`src/rtl/arashi_thread_tracker.sv`:
```
// rtl/arashi_thread_tracker.sv - per-thread READY/STALL/WAIT lifecycle tracker
// Produces the registered issue-eligible vector that feeds the thread arbiter.
module arashi_thread_tracker #(
   parameter int THREAD_NUM_WIDTH = 2,
   parameter int STALL_WIDTH      = 4,
   localparam int THREAD_NUM      = 1 << THREAD_NUM_WIDTH
) (
   input  logic                        clk,
   input  logic                        rstn,
   input  logic                        start_valid,
   input  logic [THREAD_NUM_WIDTH-1:0] start_tid,
   input  logic                        grant_valid,
   input  logic [THREAD_NUM_WIDTH-1:0] grant_tid,
   input  logic [STALL_WIDTH-1:0]      grant_stall,
   input  logic                        grant_wait,
   input  logic                        wake_valid,
   input  logic [THREAD_NUM_WIDTH-1:0] wake_tid,
   input  logic                        kill_valid,
   input  logic [THREAD_NUM_WIDTH-1:0] kill_tid,
   output logic [THREAD_NUM-1:0]       avail,
   output logic [THREAD_NUM_WIDTH:0]   active_cnt,
   output logic                        err
);

   typedef enum logic [1:0] {
      T_IDLE  = 2'd0,
      T_READY = 2'd1,
      T_STALL = 2'd2,
      T_WAIT  = 2'd3
   } thread_state_t;

   thread_state_t            state_q [THREAD_NUM];
   thread_state_t            state_d [THREAD_NUM];
   logic [STALL_WIDTH-1:0]   cnt_q   [THREAD_NUM];
   logic [STALL_WIDTH-1:0]   cnt_d   [THREAD_NUM];
   logic [THREAD_NUM-1:0]    start_hit, grant_hit, wake_hit, kill_hit;
   logic [THREAD_NUM_WIDTH:0] active_d;
   logic                     err_d;

   always_comb begin
      for (int i = 0; i < THREAD_NUM; i++) begin
         start_hit[i] = start_valid && (start_tid == THREAD_NUM_WIDTH'(i));
         grant_hit[i] = grant_valid && (grant_tid == THREAD_NUM_WIDTH'(i));
         wake_hit[i]  = wake_valid  && (wake_tid  == THREAD_NUM_WIDTH'(i));
         kill_hit[i]  = kill_valid  && (kill_tid  == THREAD_NUM_WIDTH'(i));
      end
   end

   always_comb begin
      err_d    = err;
      active_d = '0;
      for (int i = 0; i < THREAD_NUM; i++) begin
         state_d[i] = state_q[i];
         cnt_d[i]   = cnt_q[i];

         // Stall countdown runs unless a winning event overrides it below.
         if (state_q[i] == T_STALL) begin
            if (cnt_q[i] <= STALL_WIDTH'(1)) begin
               state_d[i] = T_READY;
               cnt_d[i]   = '0;
            end else begin
               cnt_d[i] = cnt_q[i] - STALL_WIDTH'(1);
            end
         end

         if (kill_hit[i]) begin
            state_d[i] = T_IDLE;
            cnt_d[i]   = '0;
         end else if (grant_hit[i]) begin
            if (state_q[i] == T_READY) begin
               if (grant_wait) begin
                  state_d[i] = T_WAIT;
                  cnt_d[i]   = '0;
               end else if (grant_stall != '0) begin
                  state_d[i] = T_STALL;
                  cnt_d[i]   = grant_stall;
               end
            end
         end else if (wake_hit[i]) begin
            if (state_q[i] == T_WAIT) state_d[i] = T_READY;
         end else if (start_hit[i]) begin
            if (state_q[i] == T_IDLE) state_d[i] = T_READY;
         end

         if (start_hit[i] && (kill_hit[i] || state_q[i] != T_IDLE)) err_d = 1'b1;
         if (grant_hit[i] && state_q[i] != T_READY) err_d = 1'b1;

         active_d = active_d + {{THREAD_NUM_WIDTH{1'b0}}, (state_d[i] != T_IDLE)};
      end
   end

   always_ff @(posedge clk) begin
      if (!rstn) begin
         for (int i = 0; i < THREAD_NUM; i++) begin
            state_q[i] <= T_IDLE;
            cnt_q[i]   <= '0;
         end
         active_cnt <= '0;
         err        <= 1'b0;
      end else begin
         for (int i = 0; i < THREAD_NUM; i++) begin
            state_q[i] <= state_d[i];
            cnt_q[i]   <= cnt_d[i];
         end
         active_cnt <= active_d;
         err        <= err_d;
      end
   end

   always_comb begin
      for (int i = 0; i < THREAD_NUM; i++) avail[i] = (state_q[i] == T_READY);
   end

endmodule
```
`config.mk`:
```
export PLATFORM = asap7
export DESIGN_NAME = arashi_thread_tracker
export DESIGN_NICKNAME = d
export VERILOG_FILES = /design/src/rtl/arashi_thread_tracker.sv
export SDC_FILE = /design/constraint.sdc
export NUM_CORES = 1
export LEC_CHECK = 0
export BUFFER_PORTS_ARGS = -buffer_cell BUFx2_ASAP7_75t_R
export CAP_MARGIN = 30
export CORE_MARGIN = 1
export CORE_UTILIZATION = 50
export CORNER = BC
export DETAILED_ROUTE_END_ITERATION = 7
export PLACE_DENSITY = 0.72
export SYNTH_ARGS = -nofsm -noshare
export SYNTH_HDL_FRONTEND = slang
export SYNTH_SLANG_ARGS = --single-unit
export TNS_END_PERCENT = 100
```
`constraint.sdc`:
```
# times in ps, capacitances in fF
create_clock -name clk -period 474 [get_ports clk]
set_input_delay 23.7 -clock clk [delete_from_list [all_inputs] [get_ports clk]]
set_output_delay 23.7 -clock clk [all_outputs]
set_load 1 [all_outputs]
```
`asap7_excerpts/config.mk`:
```
# Some lines of asap7/config.mk
# The design's config.mk overrides what is set with ?=.
export DONT_USE_CELLS          = *x1p*_ASAP7* *xp*_ASAP7*
export DONT_USE_CELLS          += SDF* ICG*
export IO_PLACER_H             ?= M4
export IO_PLACER_V             ?= M5
export PLACE_DENSITY ?= 0.60
export MIN_ROUTING_LAYER       ?= M2
export MIN_CLK_ROUTING_LAYER   ?= M4
export MAX_ROUTING_LAYER       ?= M7
```
`asap7_excerpts/tech.lef`:
```
# Some lines of asap7/lef/asap7_tech_1x_201209.lef
LAYER M2
  TYPE ROUTING ;
  DIRECTION HORIZONTAL ;
  WIDTH 0.018 ;
  PITCH 0.045 0.036 ;
END M2
LAYER M3
  TYPE ROUTING ;
  DIRECTION VERTICAL ;
  PITCH 0.036 ;
  WIDTH 0.018 ;
END M3
LAYER M4
  TYPE ROUTING ;
  DIRECTION HORIZONTAL ;
  PITCH 0.048 ;
  WIDTH 0.024 ;
END M4
LAYER M5
  TYPE ROUTING ;
  DIRECTION VERTICAL ;
  PITCH 0.048 ;
  WIDTH 0.024 ;
END M5
LAYER M6
  TYPE ROUTING ;
  DIRECTION HORIZONTAL ;
  PITCH 0.064 ;
  WIDTH 0.032 ;
END M6
LAYER M7
  TYPE ROUTING ;
  DIRECTION VERTICAL ;
  PITCH 0.064 ;
  WIDTH 0.032 ;
  TYPE ROUTING ;
  DIRECTION VERTICAL ;
END M7
# Some lines of asap7/lef/asap7sc7p5t_28_R_1x_220121a.lef
SITE asap7sc7p5t
  CLASS CORE ;
  SIZE 0.054 BY 0.270 ;
END asap7sc7p5t
```
`asap7_excerpts/setRC.tcl`:
```
# Some lines of asap7/setRC.tcl
# Resistance in kohm and capacitance in fF, per um of wire. Final timing uses extracted values instead.
set_layer_rc -layer M2 -resistance 4.62311E-02 -capacitance 1.84542E-01
set_layer_rc -layer M3 -resistance 3.63251E-02 -capacitance 1.53955E-01
set_layer_rc -layer M4 -resistance 2.03083E-02 -capacitance 1.89434E-01
set_layer_rc -layer M5 -resistance 1.93005E-02 -capacitance 1.71593E-01
set_layer_rc -layer M6 -resistance 1.18619E-02 -capacitance 1.76146E-01
set_layer_rc -layer M7 -resistance 1.25311E-02 -capacitance 1.47030E-01
set_wire_rc -signal -resistance 3.23151E-02 -capacitance 1.73323E-01
set_wire_rc -clock -resistance 5.13971E-02 -capacitance 1.44549E-01
```
`asap7_excerpts/cells.lib`:
```
/* Parts of the Liberty data used for synthesis and timing (excerpt, values as in the source). It
   holds, for a selection of cell families, the type with the most instances after synthesis (run
   1). It also covers part of the worst setup path after synthesis (run 1). Some of that path's arcs
   have their delay table, with only the index points near the path's slews and loads. Of an arc's
   conditions, only those that set its delay on the path are kept. The other tables are samples, cut
   to their first index points. All files have the units and conditions of the first. Other cells,
   attributes and tables are omitted. */
/* asap7/lib/NLDM/asap7sc7p5t_AO_RVT_FF_nldm_211120.lib.gz */
library (asap7sc7p5t_AO_RVT_FF_nldm_211120) {
  delay_model : table_lookup;
  capacitive_load_unit (1,ff);
  leakage_power_unit : "1pW";
  time_unit : "1ps";
  voltage_unit : "1V";
  input_threshold_pct_fall : 50;
  input_threshold_pct_rise : 50;
  nom_temperature : 0;
  nom_voltage : 0.77;
  output_threshold_pct_fall : 50;
  output_threshold_pct_rise : 50;
  slew_lower_threshold_pct_fall : 10;
  slew_lower_threshold_pct_rise : 10;
  slew_upper_threshold_pct_fall : 90;
  slew_upper_threshold_pct_rise : 90;
  operating_conditions (PVT_0P77V_0C) {
    process : 1;
    temperature : 0;
    voltage : 0.77;
  }
  lu_table_template (delay_template_7x7_x1) {
    variable_1 : input_net_transition;
    variable_2 : total_output_net_capacitance;
  }
  cell (AO21x1_ASAP7_75t_R) {
    area : 0.08748;
    pin (Y) {
      direction : output;
      function : "(A1 * A2) + (B)";
      timing () {
        related_pin : "B";
        timing_sense : positive_unate;
        timing_type : combinational;
        when : "(!A1 * A2)";
        cell_fall (delay_template_7x7_x1) {
          index_1 ("5, 10, 20");
          index_2 ("1.44, 2.88");
          values ( \
            "17.1689, 20.9613", \
            "18.2854, 22.0666", \
            "20.3957, 24.1997" \
          );
        }
      }
    }
    pin (A1) {
      direction : input;
      capacitance : 0.620008;
    }
    pin (A2) {
      direction : input;
      capacitance : 0.634173;
    }
    pin (B) {
      direction : input;
      capacitance : 0.634463;
    }
  }
}
/* asap7/lib/NLDM/asap7sc7p5t_INVBUF_RVT_FF_nldm_220122.lib.gz */
library (asap7sc7p5t_INVBUF_RVT_FF_nldm_211120) {
  lu_table_template (delay_template_7x7_x1) {
    variable_1 : input_net_transition;
    variable_2 : total_output_net_capacitance;
  }
  cell (BUFx3_ASAP7_75t_R) {
    area : 0.08748;
    pin (Y) {
      direction : output;
      function : "A";
      timing () {
        related_pin : "A";
        timing_sense : positive_unate;
        timing_type : combinational;
        cell_fall (delay_template_7x7_x1) {
          index_1 ("5, 10, 20");
          index_2 ("2.88, 5.76, 11.52, 23.04");
          values ( \
            "13.7857, 16.5021, 21.2998, 30.376", \
            "15.4008, 18.1104, 22.91, 31.9999", \
            "18.4813, 21.196, 26.0084, 35.091" \
          );
        }
      }
    }
    pin (A) {
      direction : input;
      capacitance : 0.693513;
    }
  }
  cell (INVx1_ASAP7_75t_R) {
    area : 0.04374;
    leakage_power () {
      value : 32.6162;
    }
    pin (Y) {
      direction : output;
      function : "!A";
    }
    pin (A) {
      direction : input;
      capacitance : 0.683716;
    }
  }
  cell (INVx2_ASAP7_75t_R) {
    area : 0.05832;
    pin (Y) {
      direction : output;
      function : "!A";
      timing () {
        related_pin : "A";
        timing_sense : negative_unate;
        timing_type : combinational;
        cell_rise (delay_template_7x7_x1) {
          index_1 ("10, 20");
          index_2 ("1.44, 2.88");
          values ( \
            "6.27745, 8.52927", \
            "8.25895, 11.2629" \
          );
        }
      }
    }
    pin (A) {
      direction : input;
      capacitance : 1.32045;
    }
  }
}
/* asap7/lib/NLDM/asap7sc7p5t_SIMPLE_RVT_FF_nldm_211120.lib.gz */
library (asap7sc7p5t_SIMPLE_RVT_FF_nldm_250407) {
  lu_table_template (delay_template_7x7) {
    variable_1 : input_net_transition;
    variable_2 : total_output_net_capacitance;
  }
  cell (AND2x2_ASAP7_75t_R) {
    area : 0.08748;
    cell_leakage_power : 91.3895;
    leakage_power () {
      value : 91.3895;
    }
    pin (Y) {
      direction : output;
      function : "(A * B)";
    }
    pin (A) {
      direction : input;
      capacitance : 0.565527;
    }
    pin (B) {
      direction : input;
      capacitance : 0.577011;
    }
  }
  cell (AND3x1_ASAP7_75t_R) {
    area : 0.08748;
    pin (Y) {
      direction : output;
      function : "(A * B * C)";
      timing () {
        related_pin : "C";
        timing_sense : positive_unate;
        timing_type : combinational;
        cell_fall (delay_template_7x7) {
          index_1 ("5, 10");
          index_2 ("0.72, 1.44");
          values ( \
            "11.4215, 13.3751", \
            "13.1027, 15.0537" \
          );
        }
      }
    }
    pin (A) {
      direction : input;
      capacitance : 0.653322;
    }
    pin (B) {
      direction : input;
      capacitance : 0.612447;
    }
    pin (C) {
      direction : input;
      capacitance : 0.645417;
    }
  }
  cell (FAx1_ASAP7_75t_R) {
    area : 0.20412;
    pin (CON) {
      direction : output;
      function : "(!A * !B) + (!A * !CI) + (!B * !CI)";
      timing () {
        related_pin : "CI";
        timing_sense : negative_unate;
        timing_type : combinational;
        when : "(!A * B)";
        cell_rise (delay_template_7x7) {
          index_1 ("5, 10, 20, 40");
          index_2 ("0.72, 1.44, 2.88, 5.76");
          values ( \
            "13.4748, 17.357, 24.9282, 39.8634", \
            "14.9002, 18.8075, 26.4331, 41.4159", \
            "17.9819, 21.8717, 29.5052, 44.5427", \
            "23.0376, 27.7676, 35.8551, 50.8996" \
          );
        }
      }
    }
    pin (SN) {
      direction : output;
      function : "(A * B * !CI) + (A * !B * CI) + (!A * B * CI) + (!A * !B * !CI)";
    }
    pin (A) {
      direction : input;
      capacitance : 2.04328;
    }
    pin (B) {
      direction : input;
      capacitance : 2.24198;
    }
    pin (CI) {
      direction : input;
      capacitance : 1.65129;
    }
  }
  cell (OR3x1_ASAP7_75t_R) {
    area : 0.08748;
    pin (Y) {
      direction : output;
      function : "(A) + (B) + (C)";
      timing () {
        related_pin : "C";
        timing_sense : positive_unate;
        timing_type : combinational;
        cell_fall (delay_template_7x7) {
          index_1 ("10, 20");
          index_2 ("0.72, 1.44");
          values ( \
            "20.6325, 23.1986", \
            "22.3352, 24.8895" \
          );
        }
      }
    }
    pin (A) {
      direction : input;
      capacitance : 0.653695;
    }
    pin (B) {
      direction : input;
      capacitance : 0.613187;
    }
    pin (C) {
      direction : input;
      capacitance : 0.646268;
    }
  }
}
/* asap7/lib/NLDM/asap7sc7p5t_SEQ_RVT_FF_nldm_220123.lib */
library (asap7sc7p5t_SEQ_RVT_FF_nldm_220123) {
  power_lut_template (passive_power_template_7x1) {
    variable_1 : input_transition_time;
  }
  cell (DFFHQNx1_ASAP7_75t_R) {
    area : 0.2916;
    leakage_power () {
      value : 150.698;
    }
    pin (QN) {
      direction : output;
      function : "IQN";
    }
    pin (CLK) {
      direction : input;
      capacitance : 0.52201;
      internal_power () {
        when : "(!D * !QN)";
        fall_power (passive_power_template_7x1) {
          index_1 ("5, 10");
          values ( \
            "0.729938, 0.724046" \
          );
        }
      }
    }
    pin (D) {
      direction : input;
      capacitance : 0.62135;
    }
    ff (IQN,IQNN) {
      clocked_on : "CLK";
      next_state : "!D";
    }
  }
}
```
Cells and area after synthesis (run 1), for the excerpt's cell types --
Cells by type:
- INVx1 | number 35, area 1.531 µm²
- AND2x2 | number 33, area 2.887 µm²
- DFFHQNx1 | number 28, area 8.165 µm²
- AND3x1 | number 21, area 1.837 µm²
- AO21x1 | number 14, area 1.225 µm²
- OR3x1 | number 14, area 1.225 µm²
- FAx1 | number 1, area 0.204 µm²
- BUFx3 | number 1, area 0.087 µm²
- INVx2 | number 1, area 0.058 µm²
- other types (27) | number 99, area 11.518 µm²
- all cells | number 247, area 28.737 µm²

Slew, load and delay along the worst setup path after synthesis (run 1) --
OpenSTA, ideal clock, no wires.
Start of the path: path type input -> register, arrival at the input port 23.7 ps
Arcs:
- OR4x2 | timing arc D -> Y, edge in and out fall -> fall, input transition 0.0 ps, load 4.13 fF, cell delay 36.4 ps
- OR2x2 | timing arc B -> Y, edge in and out fall -> fall, input transition 19.2 ps, load 0.69 fF, cell delay 19.2 ps
- BUFx3 | timing arc A -> Y, edge in and out fall -> fall, input transition 6.3 ps, load 6.23 fF, cell delay 17.3 ps
- AO21x1 | timing arc A2 -> Y, edge in and out fall -> fall, input transition 13.5 ps, load 0.63 fF, cell delay 15.5 ps
- AO21x1 | timing arc A2 -> Y, edge in and out fall -> fall, input transition 7.1 ps, load 0.63 fF, cell delay 13.8 ps
- AND3x1 | timing arc C -> Y, edge in and out fall -> fall, input transition 7.1 ps, load 1.21 fF, cell delay 13.5 ps
- AO21x1 | timing arc B -> Y, edge in and out fall -> fall, input transition 8.5 ps, load 1.65 fF, cell delay 18.5 ps
- FAx1 | timing arc CI -> CON, edge in and out fall -> rise, input transition 11.7 ps, load 2.35 fF, cell delay 24.2 ps
- FAx1 | timing arc CON -> SN, edge in and out rise -> fall, input transition 42.0 ps, load 1.62 fF, cell delay 18.9 ps
- OR2x2 | timing arc A -> Y, edge in and out fall -> fall, input transition 30.8 ps, load 0.64 fF, cell delay 20.5 ps
- AO21x2 | timing arc B -> Y, edge in and out fall -> fall, input transition 6.5 ps, load 2.88 fF, cell delay 21.0 ps
- OR3x1 | timing arc C -> Y, edge in and out fall -> fall, input transition 11.7 ps, load 1.32 fF, cell delay 23.1 ps
- INVx2 | timing arc A -> Y, edge in and out fall -> rise, input transition 12.0 ps, load 0.62 fF, cell delay 5.3 ps
At the end point: arrival 270.9 ps, required time 459.1 ps, setup slack 188.1 ps

==> metrics.md, run 1 <==
| Metric | Value |
|---|---|
| Post-Layout Inst Area | `31.9 um2` |
| Yosys reg bits | `28` |
| Pins Over Slew Limit | `0` |
| CP max FO | `8` |
| Vias in the first global route | `2021` |
| Final hold vios | `0` |
| Hold Crit Class | `input port to register` |
| Achievable clock frequency | `3370 MHz` |
| Endpoint type of the worst setup path | `register` |
| Die Height | `9.58 um` |
| Skew-Pair Late Insertion Delay | `38 ps` |
| Tightest Pin Transition | `66.7 ps` |
| CP required | `506 ps` |
| Core Box Area | `54.7 um2` |
| Fraction of layout cells with a size suffix above 1 | `38.7%` |
| Area leader, netlist | `DFFHQNx1` |
| Minimum clock period | `296 ps` |
| PostCTS Resize Cnt | `0` |
| Syn-to-layout area delta | `11.0%` |
| Pwr dens | `5390 nW/um2` |
| # hold bufs at CTS | `0` |
| Post-DP HPWL | `471 um` |
| # port buffers | `26` |
| Clock Sinks | `28` |
| FP Rows | `27` |
| # setup viols final | `0` |
| CP max stage delay | `46 ps` |
| Via-per-instance ratio | `6.98` |
| Placed Area | `31.7 um2` |
| Clk slew on worst S/H paths | `34 ps` |
| CTS max path bufs | `2` |
| Slew headroom | `79.1%` |
| Simple-gate share of the synthesized area | `31.1%` |
| Average cell area after synthesis | `0.116 um2` |
| DRT antenna net count | `0` |
| Mapped Nets | `267` |
| Compound-Gate Fraction of Synth Area | `26.5%` |
| Die Wd | `9.58 um` |
| First-pass GRT wire length | `918 um` |
| Setup crit start kind | `register` |
| Post-synthesis cell type count | `36` |
| Status | `completed` |
| Initial core utilization | `52.5%` |
| Post-CTS setup buffers | `0` |
| Post-synthesis sequential area ratio | `28.4%` |
| Detailed router's first-iteration violation count | `65` |
| H-tree levels | `1` |
| Adder-cell area share of the yosys netlist | `0.710%` |
| Drt drc | `0` |
| Final Wtd Congestion | `0.552` |
| TritonCTS clock tree | `built` |
| Wire per inst | `1.81 um` |
| 1st-pass router iterations | `4` |
| Final TNS setup | `0 ps` |
| Final Cycle Share | `62.5%` |
| Commonest cells after routing, fill and taps aside | `35 x INVx1, 33 x AND2x2, 29 x BUFx2` |
| Largest net degree at the start of global routing | `15` |
| Remaining Overflow, GRT | `0` |
| Largest family of logic cells by synthesized area | `simple AND/OR/NAND/NOR gates` |
| Die area | `91.8 um2` |
| Synth Cell Area | `28.7 um2` |
| Via count | `2270` |
| Final wirelength | `587 um` |
| Crit-path cells | `INVx1 > AND2x2 > AND2x2 > AO221x1 > INVx1 > AO21x1 > OA21x2 > FAx1 > OR2x2 > AO21x2 > OR3x1 > INVx2` |
| XOR/XNOR share of the synthesized area | `5.63%` |
| GRT Overall Usage | `7.91%` |
| RSZ-0062 raised after global routing | `false` |
| Antenna diodes | `0` |
| Clock root cell | `BUFx2` |
| Post-synthesis cell count | `247` |
| WP data arrival | `328 ps` |
| Ys Warns | `1` |
| Synth area leaders | `DFFHQNx1 28%, AND2x2 10%, AND3x1 6.4%` |
| Max Cap Viol | `0` |
| Total leakage power | `0.0217 uW` |
| Setup CP Type | `register to register` |
| Synth top area share | `28.4%` |
| Final #Nets | `293` |
| Clock Skews | `3.32 ps` |
| Top Ports | `27` |
| Worst VDD drop | `0.00132 V` |
| Commonest non-fill, non-tap cell in the layout | `INVx1` |
| Critical-path top delay cell | `FAx1` |
| CTS buffer count | `3` |
[routing by layer]
metal  vias up  global-route usage [%]  wire (um)
M1         911                       -          -
M2        1216                    19.1        242
M3         136                    15.5        277
M4           7                    2.28         61
M5           0                    1.48          5
M6           0                       0          0
M7           -                       0          0
[stage by stage]
stage | hold WS [ps] | worst slack [ps] | utilization (%) | instances | total power [uW]
after floorplan | 23.2 | 188 | - | 247 | 129
after global placement | 46.1 | 171 | 57.9 | 322 | 140
after detailed placement | 46.2 | 168 | 57.9 | 322 | 140
after CTS | 2.07 | 178 | 58.3 | 325 | 173
after global routing | 2.43 | 166 | 58.3 | 325 | 177
final | 2.31 | 178 | 58.3 | 325 | 172
[registers in the layout, indices dropped and copies added, names as in the netlist]
register / cells
active_cnt: 3
err: 1
cnt_q: 16
state_q: 8
[final timing paths]
path | startpoint | endpoint | slack, ps | cells past startpoint
max | state_q[1][0] | active_cnt[2] | 178 | 12
min reg2reg | state_q[0][0] | state_q[0][1] | 58 | 2
min | rstn | active_cnt[0] | 2 | 2
max reg2reg | state_q[1][0] | active_cnt[2] | 178 | 12
[cell usage after synthesis, drive strengths merged]
master   n
XNOR2    9
AO22     4
NAND3    1
OA211    5
OR4      2
BUF      5
AO33     1
OAI21    1
AND4     7
INV     37
AO221    2
XOR2     1
AND3    21
AOI211   1
AOI22    1
OA21    18
AO21    15
OR3     14
AOI21    7
AOI221   1
DFFHQN  28
OR5      1
FA       1
OR2      4
AND2    35
OAI22    2
AO32    10
NAND2    6
NOR2     7
[area by class of cell]
type,instances,area [um2]
clock buffers,3,0.219
flip-flops and latches,28,8.16
repair buffers,26,1.90
inverters,37,1.66
multi-input cells,177,18.4
fillers,325,22.8
well taps,54,1.57
[where the power goes]
part | leakage (uW) | total (uW) | internal, uW | switching [uW]
registers | 0.00460 | 94.5 | 92.2 | 2.30
clock network | 0.000130 | 35.0 | 8.75 | 26.2
logic | 0.0169 | 42.5 | 21.5 | 21.0
total | 0.0217 | 172 | 122 | 49.5
[cell families (layout without fill, tap and decap cells)]
group | count (synthesis) | count (layout)
compound gates | 68 | 68
buf+inv | 42 | 66
fa+ha+maj | 1 | 1
xor+xnor | 10 | 10
flops | 28 | 28
simple gates | 98 | 98
[critical path, delay by kind of cell, from the launching register on]
family / cells / cell delay [ps]
flops: 1 / 46
compound gates: 4 / 82
fa+ha+maj: 1 / 46
buf+inv: 3 / 26
simple gates: 4 / 88
(Power assumes the default switching activity.)
==> inputs of run 2 (changes only) <==
ABC_AREA = 1   (was default)
PLACE_DENSITY = 0.71   (was 0.72)
clock period = 290 ps   (was 474 ps; I/O delays follow)
==> run 2 against run 1 <==
Net effect: clock power rose by 98%; cell area rose by 12%; clock-buffer cell count rose by 1; sequential share of layout area fell by 2.7 points; global-route usage fell by 0.14 points; die area rose by 7.8%; synthesized cell count rose by 13%; core utilization fell by 0.62 points; critical path depth fell by 1; largest cell class unchanged; synthesized area rose by 9.9%.
==> metrics.md, run 2 <==
| Metric | Value |
|---|---|
| Minimum clock period | `270 ps` |
| Reg2Reg Depth | `11` |
| Post-DP HPWL | `498 um` |
| RSZ-0062 raised after global routing | `false` |
| Post-synthesis sequential area ratio | `25.9%` |
| Drt drc | `0` |
| Synth Cell Area | `31.6 um2` |
| Final wirelength | `606 um` |
| CTS buffer count | `3` |
| Final Wtd Congestion | `0.544` |
| Placed insts | `363` |
| Tightest Pin Transition | `70.2 ps` |
| Slew headroom | `78.1%` |
| CP delay by family, top | `simple AND/OR/NAND/NOR gates` |
| R2r startpoint | `state_q[1][0]` |
| FP Rows | `29` |
| Non-filler cells, final | `369` |
| Ys Warns | `1` |
| # setup viols final | `0` |
| Endpoint type of the worst setup path | `register` |
| Syn-to-layout area delta | `12.7%` |
| PostCTS Resize Cnt | `0` |
| Top-count cell post-synth | `NOR2x1` |
| Post-synthesis cell type count | `30` |
| Final hold vios | `0` |
| 1st-pass router iterations | `4` |
| Critical-path top delay cell | `DFFHQNx1` |
| Initial core utilization | `51.2%` |
| Achievable clock frequency | `3700 MHz` |
| Mapped Nets | `299` |
| First-pass GRT wire length | `989 um` |
| Clock Sinks | `28` |
| Die Wd | `9.95 um` |
| Detailed router's first-iteration violation count | `32` |
| Area leader, netlist | `DFFHQNx1` |
| Biggest regs | `cnt_q x16, state_q x8, active_cnt x3` |
| Pwr dens | `8320 nW/um2` |
| Top Ports | `27` |
| H-tree levels | `1` |
| Wire per inst | `1.64 um` |
| Antenna diodes | `0` |
| Die area | `98.9 um2` |
| Pins Over Slew Limit | `0` |
| Levels on crit path | `11` |
| Via count | `2379` |
| CP dominant cell by count | `INVx1` |
| Commonest cells after routing, fill and taps aside | `40 x NOR2x1, 36 x INVx1, 33 x AND3x1` |
| TritonCTS clock tree | `built` |
| Via-per-instance ratio | `6.45` |
| Hold Crit Class | `input port to register` |
| Max Cap Viol | `0` |
| Post-synth top flop | `DFFHQNx1` |
| Final TNS setup | `0 ps` |
| Final Cycle Share | `93.2%` |
| Hold WS | `1.38 ps` |
| Crit-path cells | `INVx1 > NOR2x1 > INVx1 > NOR2x1 > INVx1 > AO22x1 > OAI21x1 > NAND2x1 > FAx1 > AOI21x1 > AND3x1` |
| Clock root cell | `BUFx2` |
| Worst VDD drop | `0.00195 V` |
| Hold Path Cell Cnt | `3` |
| Setup ws final | `19.9 ps` |
| Worst Setup EP | `active_cnt[2]` |
| Die Height | `9.95 um` |
| CTS max path bufs | `2` |
| Worst slack at placement | `17.9 ps` |
| Average cell area after synthesis | `0.113 um2` |
| Setup CP Type | `register to register` |
| Worst path buffer plus inverter count | `3` |
| Total leakage power | `0.0230 uW` |
| Clk slew on worst S/H paths | `36 ps` |
| Skew-Pair Late Insertion Delay | `39 ps` |
| WP data arrival | `303 ps` |
| Flop2flop setup slack | `20 ps` |
| Status | `completed` |
| Reg-to-reg endpoint | `active_cnt[2]` |
| GRT Overall Usage | `7.77%` |
| Top cells by count, synth | `40 x NOR2x1, 36 x INVx1, 33 x AND3x1, 30 x NAND2x1, 28 x DFFHQNx1` |
| Most flops, register | `cnt_q` |
| Yosys reg bits | `28` |
| Final #Nets | `332` |
| Synth area leaders | `DFFHQNx1 26%, NOR2x1 11%, AND3x1 9.1%` |
| Commonest non-fill, non-tap cell in the layout | `NOR2x1` |
| Clock Skews | `2.87 ps` |
| # port buffers | `26` |
| Largest net degree at the start of global routing | `16` |
| Vias in the first global route | `2270` |
| Fraction of layout cells with a size suffix above 1 | `25.4%` |
| Setup crit start kind | `register` |
| CP max stage delay | `53 ps` |
| Post-synthesis cell count | `279` |
| Max reg flops | `16` |
| Core Box Area | `61.7 um2` |
| Remaining Overflow, GRT | `0` |
| Synth top area share | `25.9%` |
| CP max FO | `5` |
| Post-synth ARST share | `0%` |
| Crit path launch | `state_q[1][0]` |
| CP required | `323 ps` |
| DRT antenna net count | `0` |
[run 2: metrics by stage]
step | cell area [um2] | util, % | total power, uW
after floorplan | 31.6 | - | 213
after global placement | 35.1 | 56.9 | 232
after detailed placement | 35.1 | 56.9 | 232
after CTS | 35.6 | 57.7 | 298
after global routing | 35.6 | 57.7 | 306
final | 35.6 | 57.7 | 296
[run 2: what timing repair did]
item / 4_1_cts / 5_1_grt
setup buffers: 0 / 0
hold buffers: 2 / 0
endpoints found under the hold margin: 3 / 0
[run 2: kinds of logic (layout without fill, tap and decap cells)]
kind of cell    Yosys count  count (layout)  share of synthesized area [%]
flops                    28              28                           25.9
simple gates            140             140                           42.0
xor+xnor                  3               3                           1.52
buf+inv                  43              75                           6.79
fa+ha+maj                 1               1                          0.646
compound gates           64              64                           23.2
[run 2: worst min-delay path by stage]
stage / to / slack, ps / start
finish: cnt_q[3][3] / 1 / grant_wait
global route: cnt_q[3][3] / 0.7 / grant_wait
CTS: cnt_q[3][3] / 1 / grant_wait
detailed placement: cnt_q[0][3] / 39 / grant_stall[3]
global placement: cnt_q[0][3] / 38 / grant_stall[3]
floorplan: cnt_q[0][0] / 20 / grant_stall[0]
[run 2: layout make-up]
cell class	count	area [um2]
inverter	41	1.92
clock buffer	4	0.335
tap	58	1.69
timing repair buffer	30	2.22
sequential	28	8.16
multi-input combinational	208	21.3
fill	383	26.1
[run 2: worst reg2reg max path: stages, from the launching register on]
cell      delay, ps
DFFHQNx1         53
INVx1            20
NOR2x1           20
INVx1            13
NOR2x1           10
INVx1             8
AO22x1           18
OAI21x1          11
NAND2x1          15
FAx1             46
AOI21x1          28
AND3x1           23
[run 2: power by group]
group | switching (uW) | internal, uW | total, uW
combinational | 43.7 | 28.9 | 72.6
clock | 46.6 | 22.6 | 69.2
sequential | 3.59 | 151 | 155
total | 93.9 | 202 | 296
[run 2: layer usage]
layer / track usage, % / routed length, um / up-vias
M1: - / - / 980
M2: 17.9 / 246 / 1271
M3: 16.0 / 294 / 108
M4: 1.57 / 46 / 20
M5: 1.94 / 18 / 0
M6: 0 / 0 / 0
M7: 0 / 0 / -
==> inputs of run 3 (changes only) <==
CTS_BUF_LIST = BUFx8_ASAP7_75t_R   (was default)
clock period = 280 ps   (was 290 ps; I/O delays follow)
==> run 3 against run 2 <==
Net effect: final cell count rose by 0.54%; maximum frequency grew 3.8%; clock power is 47% higher; largest cell class unchanged; global-route usage about the same; critical endpoint unchanged; largest power group unchanged.
==> metrics.md, run 3 (synthesis gave the netlist of run 2 again) <==
| Metric | Value |
|---|---|
| Status | `completed` |
| Slew headroom | `78.4%` |
| Max reg flops | `16` |
| Final Wtd Congestion | `0.541` |
| Most flops, register | `cnt_q` |
| Skew-Pair Late Insertion Delay | `36 ps` |
| Pwr dens | `9360 nW/um2` |
| Tightest Pin Transition | `69.3 ps` |
| Pins Over Slew Limit | `0` |
| Wire per inst | `1.62 um` |
| Post-DP HPWL | `501 um` |
| Detailed router's first-iteration violation count | `20` |
| Syn-to-layout area delta | `14.2%` |
| # hold bufs at CTS | `0` |
| 1st-pass router iterations | `2` |
| CTS max path bufs | `2` |
| Die area | `98.9 um2` |
| Crit-path cells | `INVx1 > NOR2x1 > AND2x2 > AND2x2 > AO21x1 > AOI21x1 > AOI21x1 > FAx1 > AOI21x1 > AND3x1` |
| Final #Nets | `334` |
| Hold Crit Class | `input port to register` |
| Via count | `2398` |
| Final hold vios | `0` |
| Fraction of layout cells with a size suffix above 1 | `25.9%` |
| Die Height | `9.95 um` |
| Setup CP Type | `register to register` |
| CP dominant cell by count | `AOI21x1` |
| Fill cells | `372` |
| Drt drc | `0` |
| Post-CTS setup buffers | `0` |
| First-pass GRT wire length | `995 um` |
| # setup viols final | `0` |
| Die Wd | `9.95 um` |
| Top Ports | `27` |
| CP required | `309 ps` |
| FP Rows | `29` |
| WP data arrival | `289 ps` |
| Commonest cells after routing, fill and taps aside | `40 x NOR2x1, 36 x INVx1, 33 x AND3x1` |
| Final wirelength | `601 um` |
| Final Cycle Share | `92.9%` |
| # port buffers | `26` |
| Vias in the first global route | `2304` |
| CP max FO | `4` |
| Clock root cell | `BUFx8` |
| GRT Overall Usage | `7.76%` |
| Biggest regs | `cnt_q x16, state_q x8, active_cnt x3` |
| Endpoint type of the worst setup path | `register` |
| H-tree levels | `1` |
| Critical-path top delay cell | `FAx1` |
| Max Cap Viol | `0` |
| Via-per-instance ratio | `6.46` |
| Commonest non-fill, non-tap cell in the layout | `NOR2x1` |
| RSZ-0062 raised after global routing | `false` |
| Total leakage power | `0.0237 uW` |
| CTS buffer count | `3` |
| PostCTS Resize Cnt | `0` |
| Clk slew on worst S/H paths | `15 ps` |
| Final TNS setup | `0 ps` |
| Minimum clock period | `260 ps` |
| Clock Sinks | `28` |
| Initial core utilization | `51.2%` |
| Remaining Overflow, GRT | `0` |
| Core Box Area | `61.7 um2` |
| CP max stage delay | `46 ps` |
| Setup crit start kind | `register` |
| Worst VDD drop | `0.00313 V` |
| Power Total | `338 uW` |
| Largest net degree at the start of global routing | `17` |
| Clock Skews | `1.92 ps` |
| Antenna diodes | `0` |
| TritonCTS clock tree | `built` |
| Achievable clock frequency | `3840 MHz` |
| DRT antenna net count | `0` |
## run 3: changes by cell type in the layout (fill, tap and decap cells not counted)
cell    delta
INVx3      +1
BUFx2      -5
BUFx8      +3
BUFx4f     -1
BUFx3      +4
## run 3: area by class of cell
class | count | area (um2) | share of cell area (%)
clock buffers | 3 | 0.525 | 1.46
clock inverters | 1 | 0.0729 | 0.202
inverters | 41 | 1.92 | 5.34
multi-input cells | 208 | 21.3 | 59.0
flip-flops and latches | 28 | 8.16 | 22.6
well taps | 58 | 1.69 | 4.69
repair buffers | 32 | 2.42 | 6.71
## run 3: through the flow
| step | cells | hold WS [ps] | util (%) | area [um2] | setup WS (ps) |
|---|---|---|---|---|---|
| floorplan | 279 | 19.1 | - | 31.6 | 22.1 |
| global placement | 367 | 39.0 | 57.5 | 35.5 | 12.1 |
| detailed placement | 367 | 40.5 | 57.5 | 35.5 | 10.8 |
| CTS | 371 | 1.48 | 58.4 | 36.1 | 21.4 |
| global route | 371 | 3.06 | 58.4 | 36.1 | 6.66 |
| finish | 371 | 1.10 | 58.4 | 36.1 | 19.8 |
## run 3: final timing paths
kind                       start       endpoint  slack [ps]  cells past startpoint
setup / recovery   state_q[0][1]  active_cnt[2]          20                     10
hold / removal    grant_stall[3]    cnt_q[0][3]           1                      3
setup reg to reg   state_q[0][1]  active_cnt[2]          20                     10
hold reg to reg      cnt_q[3][3]    cnt_q[3][3]          47                      2
## run 3: power breakdown
| group | internal [uW] | total (uW) | switching [uW] |
|---|---|---|---|
| combinational | 29.6 | 75.1 | 45.5 |
| clock | 50.9 | 102 | 51.1 |
| sequential | 157 | 161 | 3.66 |
## run 3: routing by layer
layer / wire (um) / track usage [%]
M2: 238 / 17.8
M3: 303 / 16.5
M4: 46 / 1.70
M6: 0 / 0
M5: 12 / 1.34
M7: 0 / 0
## run 3: critical path: cells and delay by family (launching register included)
kind | cells | cell delay, ps
compound gates | 4 | 72
fa+ha+maj | 1 | 46
buf+inv | 1 | 16
flops | 1 | 44
simple gates | 4 | 74
